## src/rtl/glyph_scanner.sv

```systemverilog
`default_nettype none
// glyph_scanner: fetches one COLSxROWS glyph bitmap per accepted character and
// streams it out pixel by pixel, row-major, over a valid/ready handshake. Rev 1.0

module glyph_scanner #(
  parameter int COLS       = 5,
  parameter int ROWS       = 7,
  parameter int DATA_WIDTH = 35,
  parameter int ADDR_WIDTH = 7
) (
  input  logic                  clk,
  input  logic                  rst_n,
  input  logic [ADDR_WIDTH-1:0] char_code,
  input  logic                  char_valid,
  output logic                  char_ready,
  output logic [ADDR_WIDTH-1:0] rom_addr,
  input  logic [DATA_WIDTH-1:0] rom_data,
  output logic                  pix_valid,
  input  logic                  pix_ready,
  output logic                  pix_on,
  output logic [2:0]            pix_row,
  output logic [2:0]            pix_col,
  output logic                  pix_last
);

  localparam int         IDX_W    = $clog2(DATA_WIDTH);
  localparam logic [2:0] LAST_ROW = 3'(ROWS - 1);
  localparam logic [2:0] LAST_COL = 3'(COLS - 1);

  typedef enum logic [1:0] {
    IDLE   = 2'd0,
    FETCH  = 2'd1,
    STREAM = 2'd2
  } state_t;

  state_t                  state_q, state_d;
  logic [ADDR_WIDTH-1:0]   addr_q, addr_d;
  logic [DATA_WIDTH-1:0]   bitmap_q, bitmap_d;
  logic [2:0]              row_q, row_d;
  logic [2:0]              col_q, col_d;

  logic                    in_stream;
  logic                    at_last;
  logic [IDX_W-1:0]        bit_idx;

  always_ff @(posedge clk or negedge rst_n) begin
    if (!rst_n) begin
      state_q  <= IDLE;
      addr_q   <= '0;
      bitmap_q <= '0;
      row_q    <= '0;
      col_q    <= '0;
    end else begin
      state_q  <= state_d;
      addr_q   <= addr_d;
      bitmap_q <= bitmap_d;
      row_q    <= row_d;
      col_q    <= col_d;
    end
  end

  assign in_stream = (state_q == STREAM);
  assign at_last   = (row_q == LAST_ROW) && (col_q == LAST_COL);

  always_comb begin
    state_d  = state_q;
    addr_d   = addr_q;
    bitmap_d = bitmap_q;
    row_d    = row_q;
    col_d    = col_q;
    case (state_q)
      IDLE: begin
        if (char_valid) begin
          addr_d  = char_code;
          state_d = FETCH;
        end
      end
      FETCH: begin
        // The only cycle rom_data is sampled; later ROM changes cannot leak in.
        bitmap_d = rom_data;
        row_d    = '0;
        col_d    = '0;
        state_d  = STREAM;
      end
      STREAM: begin
        if (pix_ready) begin
          if (at_last) begin
            state_d = IDLE;
          end else if (col_q == LAST_COL) begin
            col_d = '0;
            row_d = row_q + 3'd1;
          end else begin
            col_d = col_q + 3'd1;
          end
        end
      end
      default: state_d = IDLE;
    endcase
  end

  // MSB of the bitmap is row 0, column 0.
  assign bit_idx = IDX_W'(DATA_WIDTH - 1)
                 - (IDX_W'(row_q) * IDX_W'(COLS) + IDX_W'(col_q));

  assign char_ready = (state_q == IDLE);
  assign rom_addr   = addr_q;
  assign pix_valid  = in_stream;
  assign pix_on     = in_stream & bitmap_q[bit_idx];
  assign pix_row    = in_stream ? row_q : 3'd0;
  assign pix_col    = in_stream ? col_q : 3'd0;
  assign pix_last   = in_stream & at_last;

endmodule

`default_nettype wire

```

## config.mk

```make
export PLATFORM = asap7
export DESIGN_NAME = glyph_scanner
export DESIGN_NICKNAME = d
export VERILOG_FILES = /design/src/rtl/glyph_scanner.sv
export SDC_FILE = /design/constraint.sdc
export NUM_CORES = 1
export LEC_CHECK = 0
export BUFFER_PORTS_ARGS = -buffer_cell BUFx4_ASAP7_75t_R
export CORE_MARGIN = 1
export CORE_UTILIZATION = 45
export CORNER = WC
export CTS_BUF_LIST = BUFx4_ASAP7_75t_R BUFx8_ASAP7_75t_R BUFx16f_ASAP7_75t_R
export CTS_CLUSTER_DIAMETER = 30
export DETAILED_ROUTE_END_ITERATION = 8
export GPL_TIMING_DRIVEN = 0
export PLACE_DENSITY = 0.78
export SLEW_MARGIN = 20
export SYNTH_ARGS = -nofsm -noshare
export SYNTH_HDL_FRONTEND = slang
export SYNTH_SLANG_ARGS = --single-unit
```

## constraint.sdc

```tcl
# times in ps, capacitances in fF
create_clock -name clk -period 630 [get_ports clk]
set_clock_uncertainty 5 [all_clocks]
set_input_delay 94.5 -clock clk [delete_from_list [all_inputs] [get_ports clk]]
set_output_delay 94.5 -clock clk [all_outputs]
set_load 5 [all_outputs]
```

==> impl_results.md, run 1 <==
* Status: complete, but fails checks
* Failing checks: setup timing
* Design Power at 0.000589 W
* Die height at 11.7 um
* Die ar. at 136 sq um
* Leakage power at 569 nW
* Clock-pin slew on the worst setup and hold paths at 44 ps
* Ant diodes at 0
* Crit-path max FO at 6
* I/O Pins at 63
* Syn. warnings at 1
* Avg Cell Area, Syn at 0.135 sq um
* Crit end category: output pin
* H-tree level count at 2
* Crit-path slowest cell: DFFASRHQNx1
* Setup tns final at -138 ps
* Share of cells above drive strength 1 at 32.8%
* GR Util M4 at 2.34%
* Worst path max stage delay at 98 ps
* CTS Root Cell: BUFx4
* RSZ-0062 raised after global routing: yes
* # clock sinks at 50
* Number of DRC violations after detailed-routing iteration 0 at 61
* CTS tree: done
* FP Rows at 35
* Vias in the first global route at 3121
* CP Class: register to output pin
* Via count at 3161
* M3 WL post-DR at 418 um
* Crit path time final at 768 ps
* Hold Violations, Final at 0
* Area Overhead vs Synth at 30.2%
* GRT busiest layer: M2
* Largest net degree at the start of global routing at 51
* Worst Tran Pin Value at 187 ps
* Wirelength per Cell at 1.69 um
* M2 wire length at 299 um
* Clk buf depth at 2
* Total iterations of the first detailed-routing run at 4
* Vias per std cell at 6.21
* Max Cap Viol at 0
* Fin area at 54.7 sq um
* First-pass GRT wire length at 1.39 mm
* Number of port buffers at 62
* FF+latch count, synth at 50
* VDD IR-drop max at 0.00435 V
* Count of hold-fix buffers inserted at cts at 0
* Final WS setup at -138 ps
* Worst rel slew slack at 41.5%
* Hold WC Path Type: input port to asynchronous set/reset pin
* Post-route ant nets at 0
* Post-Place Cells at 492
* GRT Overall Usage at 7.88%
* Initial core utilization at 46.2%
* Final Non-Filler Cells at 509
* CP arrival at 668 ps
* Post-DP Area at 52.6 sq um
* Placer congestion estimate at 0.571
* Worst path required time at 531 ps
* DIE WIDTH at 11.7 um
* Total CTS buffers at 5
* M3 Use GR at 15.8%
* Core area at 90.8 sq um
* Register area share after synthesis at 45.2%
* Cells after Synth at 311
* Crit path cell chain: BUFx6f > NAND2x2 > INVx2 > FAx1 > BUFx3 > BUFx6f > BUFx12f > OA211x2 > AO21x1 > AND3x1 > OR4x1 > OA211x2 > BUFx6f
* Wire length on M4 at 102 um
* CP Launch Type: register
* Netlist cell types at 26
* Total Nets Final at 485
* Setup violators final at 1
* Pins over their slew limit at 0
* R2R Setup Slk at 171 ps
* Gr ovfl total at 0
* Post-DP HPWL at 644 um
* Pwr/cell area at 10800 nW/um^2
* Final worst path period share at 122%
* DRC errors left at 0
* Top delay family on crit path: buffers and inverters
* Syn Std Cell Area at 42.0 sq um
* GR Layer Usage M2 at 17.8%
* F_max at 1.30 GHz
* Routed WL at 861 um
* WP buf/inv at 6
* Insertion delay to the later sink of the worst-skew pair at 83 ps
* Most used cell, CP: BUFx6f
==> cell type report <==
| class | instances | area, sq um |
|---|---|---|
| Timing Repair Buffer | 72 | 7.28 |
| Clock inverter | 1 | 0.102 |
| Tie cell | 50 | 2.19 |
| Buffer | 24 | 2.36 |
| Fill cell | 488 | 36.2 |
| Multi-Input combinational cell | 197 | 19.2 |
| Inverter | 38 | 1.68 |
| Tap cell | 70 | 2.04 |
| Sequential cell | 50 | 19.0 |
| Clock buffer | 7 | 0.860 |
==> layout by cell type, fill, tap and decap left out <==
| cell | instances |
|---|---|
| OR3x1 | 12 |
| BUFx2 | 20 |
| FAx1 | 1 |
| AO21x1 | 46 |
| BUFx4 | 66 |
| AND3x1 | 39 |
| BUFx8 | 2 |
| TIEHIx1 | 50 |
| INVx1 | 37 |
| XNOR2x2 | 7 |
| AND4x1 | 6 |
| OA21x2 | 12 |
| AND2x2 | 7 |
| INVx5 | 1 |
| OR5x1 | 3 |
| AOI221x1 | 1 |
| XNOR2x1 | 1 |
| NAND2x1 | 19 |
| AOI21x1 | 2 |
| OA211x2 | 9 |
| BUFx3 | 6 |
| DFFASRHQNx1 | 50 |
| AO32x1 | 4 |
| INVx2 | 1 |
| AOI22x1 | 1 |
| BUFx6f | 8 |
| OR4x1 | 3 |
| XOR2x2 | 2 |
| MAJx2 | 1 |
| NAND2x2 | 1 |
| NOR2x1 | 20 |
| BUFx12f | 1 |
==> metrics by stage <==
step	hold WS (ps)	worst slack [ps]	utilization (%)
final	28.9	-138	60.2
after global routing	31.3	-154	60.2
after CTS	35.3	-140	60.0
after detailed placement	97.5	-117	58.0
after global placement	97.3	-115	58.0
after floorplan	61.3	-39.3	-
==> state kept, by name, indices dropped and copies added (netlist names) <==
| signal | flops |
|---|---|
| bitmap_q | 35 |
| rom_addr | 7 |
| col_q | 3 |
| row_q | 3 |
| state_q | 2 |
==> power breakdown <==
part | internal [W] | total (W) | switching, W | leakage [nW]
combinational | 0.000218 | 0.000401 | 0.000183 | 437
sequential | 0.000121 | 0.000144 | 0.0000228 | 115
clock | 0.0000204 | 0.0000436 | 0.0000232 | 16.6
total | 0.000359 | 0.000589 | 0.000229 | 569
==> repair_timing <==
action,in CTS,in global routing
setup endpoints to repair,1,1
gates cloned,1,0
hold endpoints to repair,0,0
gates resized for setup,9,1
setup buffers,9,0
pin swaps,2,4
==> worst reg2reg max path, stage delays in order, from the launching register on <==
cell,delay (ps)
DFFASRHQNx1,136
INVx1,70
AND2x2,59
AOI21x1,25
OR4x1,64
XNOR2x2,46
AND2x2,28
==> routing by layer <==
layer | part of all wire (%) | vias up
M2 | 35 | 1640
M5 | 4.8 | 0
M7 | 0 | -
M1 | - | 1242
M3 | 49 | 243
M4 | 12 | 36
M6 | 0 | 0
==> logic make-up after synthesis <==
group           after synthesis  synth area share [%]
simple gates                110                  23.4
flops                        50                  45.2
other cells                   1                 0.104
xor+xnor                     10                  3.86
buf+inv                      63                  9.14
fa+ha+maj                     2                 0.799
compound gates               75                  17.5
==> Yosys cell counts, drive strengths merged <==
cell type	count	area share, %
INV	38	4.0
OA21	12	2.9
OR4	3	0.73
AND2	7	1.5
MAJ	1	0.31
XOR2	2	0.76
AOI21	2	0.56
AO32	4	1.1
AOI221	1	0.49
NAND2	20	4.2
TIEHI	1	0.10
DFFASRHQN	50	45
NOR2	20	4.2
OR5	3	0.83
AO21	46	9.6
OA211	9	2.5
OR3	12	2.5
AND3	39	8.1
AND4	6	1.5
BUF	25	5.2
AOI22	1	0.35
XNOR2	8	3.1
FA	1	0.49
==> path summary, 6_finish.rpt <==
check / startpoint / end / depth (start not counted)
worst max register to register: col_q[2]$_DFFE_PN0P_ / row_q[2]$_DFFE_PN0P_ / 6
max in group asynchronous: rst_n / bitmap_q[2]$_DFFE_PN0P_ / 1
min in group clk: char_code[4] / rom_addr[4]$_DFFE_PN0P_ / 2
worst min-delay path: rst_n / bitmap_q[30]$_DFFE_PN0P_ / 1
worst max-delay path: col_q[0]$_DFFE_PN0P_ / pix_on / 13
worst min register to register: bitmap_q[7]$_DFFE_PN0P_ / bitmap_q[7]$_DFFE_PN0P_ / 2
Note: power is estimated with default switching activity, not from simulation.
==> run 2: changes to the inputs <==
--- a/config.mk
+++ b/config.mk
@@ -13,7 +13,7 @@
 export CTS_CLUSTER_DIAMETER = 30
 export DETAILED_ROUTE_END_ITERATION = 8
 export GPL_TIMING_DRIVEN = 0
-export PLACE_DENSITY = 0.78
+export PLACE_DENSITY = 0.71
 export SLEW_MARGIN = 20
 export SYNTH_ARGS = -nofsm -noshare
 export SYNTH_HDL_FRONTEND = slang
==> impl_results.md, run 2 (same netlist as run 1, synthesis figures left out) <==
* DIE WIDTH at 11.7 um
* Pins over their slew limit at 0
* CTS tree: done
* Most common cell after layout, fill and taps aside: BUFx4
* Final WS setup at -138 ps
* Area Overhead vs Synth at 29.4%
* Crit path cell chain: BUFx6f > NAND2x2 > INVx2 > FAx1 > BUFx3 > BUFx6f > BUFx6f > OA211x2 > AO21x1 > AND3x1 > OR4x1 > OA211x2 > BUFx6f
* Insertion delay to the later sink of the worst-skew pair at 82 ps
* Vias per std cell at 6.39
* Max reg flops at 35
* Post-route ant nets at 0
* Count of hold-fix buffers inserted at cts at 0
* Design Power at 0.000578 W
* Number of port buffers at 62
* Clock-pin slew on the worst setup and hold paths at 39 ps
* Die ar. at 136 sq um
* Crit path time final at 768 ps
* Status: complete, but fails checks
* Hold_ws at 32.7 ps
* I/O Pins at 63
* R2R Setup Slk at 172 ps
* Hold Violations, Final at 0
* CP Launch Type: register
* Failing checks: setup timing
* Max Cap Viol at 0
* Leakage power at 561 nW
* Register area at 19.0 sq um
* Initial core utilization at 46.2%
* Most used cell, CP: BUFx6f
* Worst path required time at 531 ps
* Setup violators final at 1
* Worst path max stage delay at 99 ps
* Share of cells above drive strength 1 at 32.9%
* Post-DP HPWL at 650 um
* Total Nets Final at 485
* Gr ovfl total at 0
* Post-layout util at 59.8%
* Worst Tran Pin Value at 183 ps
* VDD IR-drop max at 0.00407 V
* Vias in the first global route at 3084
* Core area at 90.8 sq um
* Largest net degree at the start of global routing at 51
* Area of the multi-input gates at 19.2 sq um
* Hold WC Path Type: input port to asynchronous set/reset pin
* Clk buf depth at 2
* # clock sinks at 50
* CTS Root Cell: BUFx4
* H-tree level count at 2
* Pwr/cell area at 10700 nW/um^2
* RSZ-0062 raised after global routing: yes
* FP Rows at 35
* Total iterations of the first detailed-routing run at 3
* Number of DRC violations after detailed-routing iteration 0 at 68
* F_max at 1.30 GHz
* Crit-path max FO at 5
* Placer congestion estimate at 0.584
* Total CTS buffers at 5
* CP arrival at 669 ps
* CP Class: register to output pin
* Crit end category: output pin
* Final worst path period share at 122%
* Ant diodes at 0
* Via count at 3245
* Wirelength per Cell at 1.70 um
* GRT Overall Usage at 8.00%
* Commonest non-fill, non-tap cells in the layout: 67 x BUFx4, 50 x DFFASRHQNx1, 50 x TIEHIx1
* Crit-path slowest cell: DFFASRHQNx1
* DRC errors left at 0
* # fillers at 545
* Routed WL at 865 um
* Most flops, register: bitmap_q
* Worst rel slew slack at 42.7%
* First-pass GRT wire length at 1.42 mm
* Die height at 11.7 um
## run 2: cell types whose count changed in the layout (fill, tap and decap cells not counted), sizes merged
cell and change:
BUF -1
## run 2: worst paths after layout
check	startpoint	end	cells after the start
setup / recovery	row_q[0]$_DFFE_PN0P_	pix_on	13
hold / removal	rst_n	rom_addr[3]$_DFFE_PN0P_	1
setup reg to reg	col_q[1]$_DFFE_PN0P_	col_q[2]$_DFFE_PN0P_	7
hold reg to reg	bitmap_q[6]$_DFFE_PN0P_	bitmap_q[6]$_DFFE_PN0P_	2
max in group asynchronous	rst_n	col_q[1]$_DFFE_PN0P_	1
min in group clk	char_code[2]	rom_addr[2]$_DFFE_PN0P_	2
## run 2: what timing repair did
item                       in CTS  in global routing
pin swaps                       1                  3
gates resized for setup         8                  2
gates cloned                    1                  0
setup endpoints to repair       1                  1
setup buffers                   8                  1
## run 2: layout make-up
cell class                      count  share of cell area (%)
Buffer                             24                    4.13
Clock buffer                        6                    1.13
Clock inverter                      1                   0.161
Inverter                           38                    3.11
Multi-Input combinational cell    197                    35.4
Sequential cell                    50                    34.9
Tap cell                           70                    3.76
Tie cell                           50                    4.03
Timing Repair Buffer               72                    13.4
## run 2: metal layers
layer	routed length (um)	vias up	track usage (%)	share of wire, %
M1	-	1242	-	-
M2	318	1766	18.9	37
M3	420	199	15.5	49
M4	85	38	2.07	9.8
M5	40	0	2.82	4.6
M6	0	0	0	0
M7	0	-	0	0
## run 2: critical path: cells and delay by family (launching register included)
| kind | cells | cell delay (ps) |
|---|---|---|
| AO/OA/AOI/OAI | 3 | 140 |
| adder cells (fa/ha/maj) | 1 | 58 |
| buffers and inverters | 6 | 189 |
| flip-flops | 1 | 99 |
| AND/OR/NAND/NOR | 3 | 97 |
## run 2: through the flow
step                      area (sq um)  std cells  TNS (ps)  setup WS (ps)
after detailed placement          52.6        492      -119           -119
after global routing              54.3        508      -159           -159
final                             54.3        508      -138           -138
after CTS                         54.2        507      -138           -138
after floorplan                   44.3        360     -39.3          -39.3
after global placement            52.6        492      -117           -117
## run 2: power breakdown
group	internal, W	switching, W
sequential	0.000121	0.0000227
combinational	0.000214	0.000184
clock	0.0000141	0.0000218
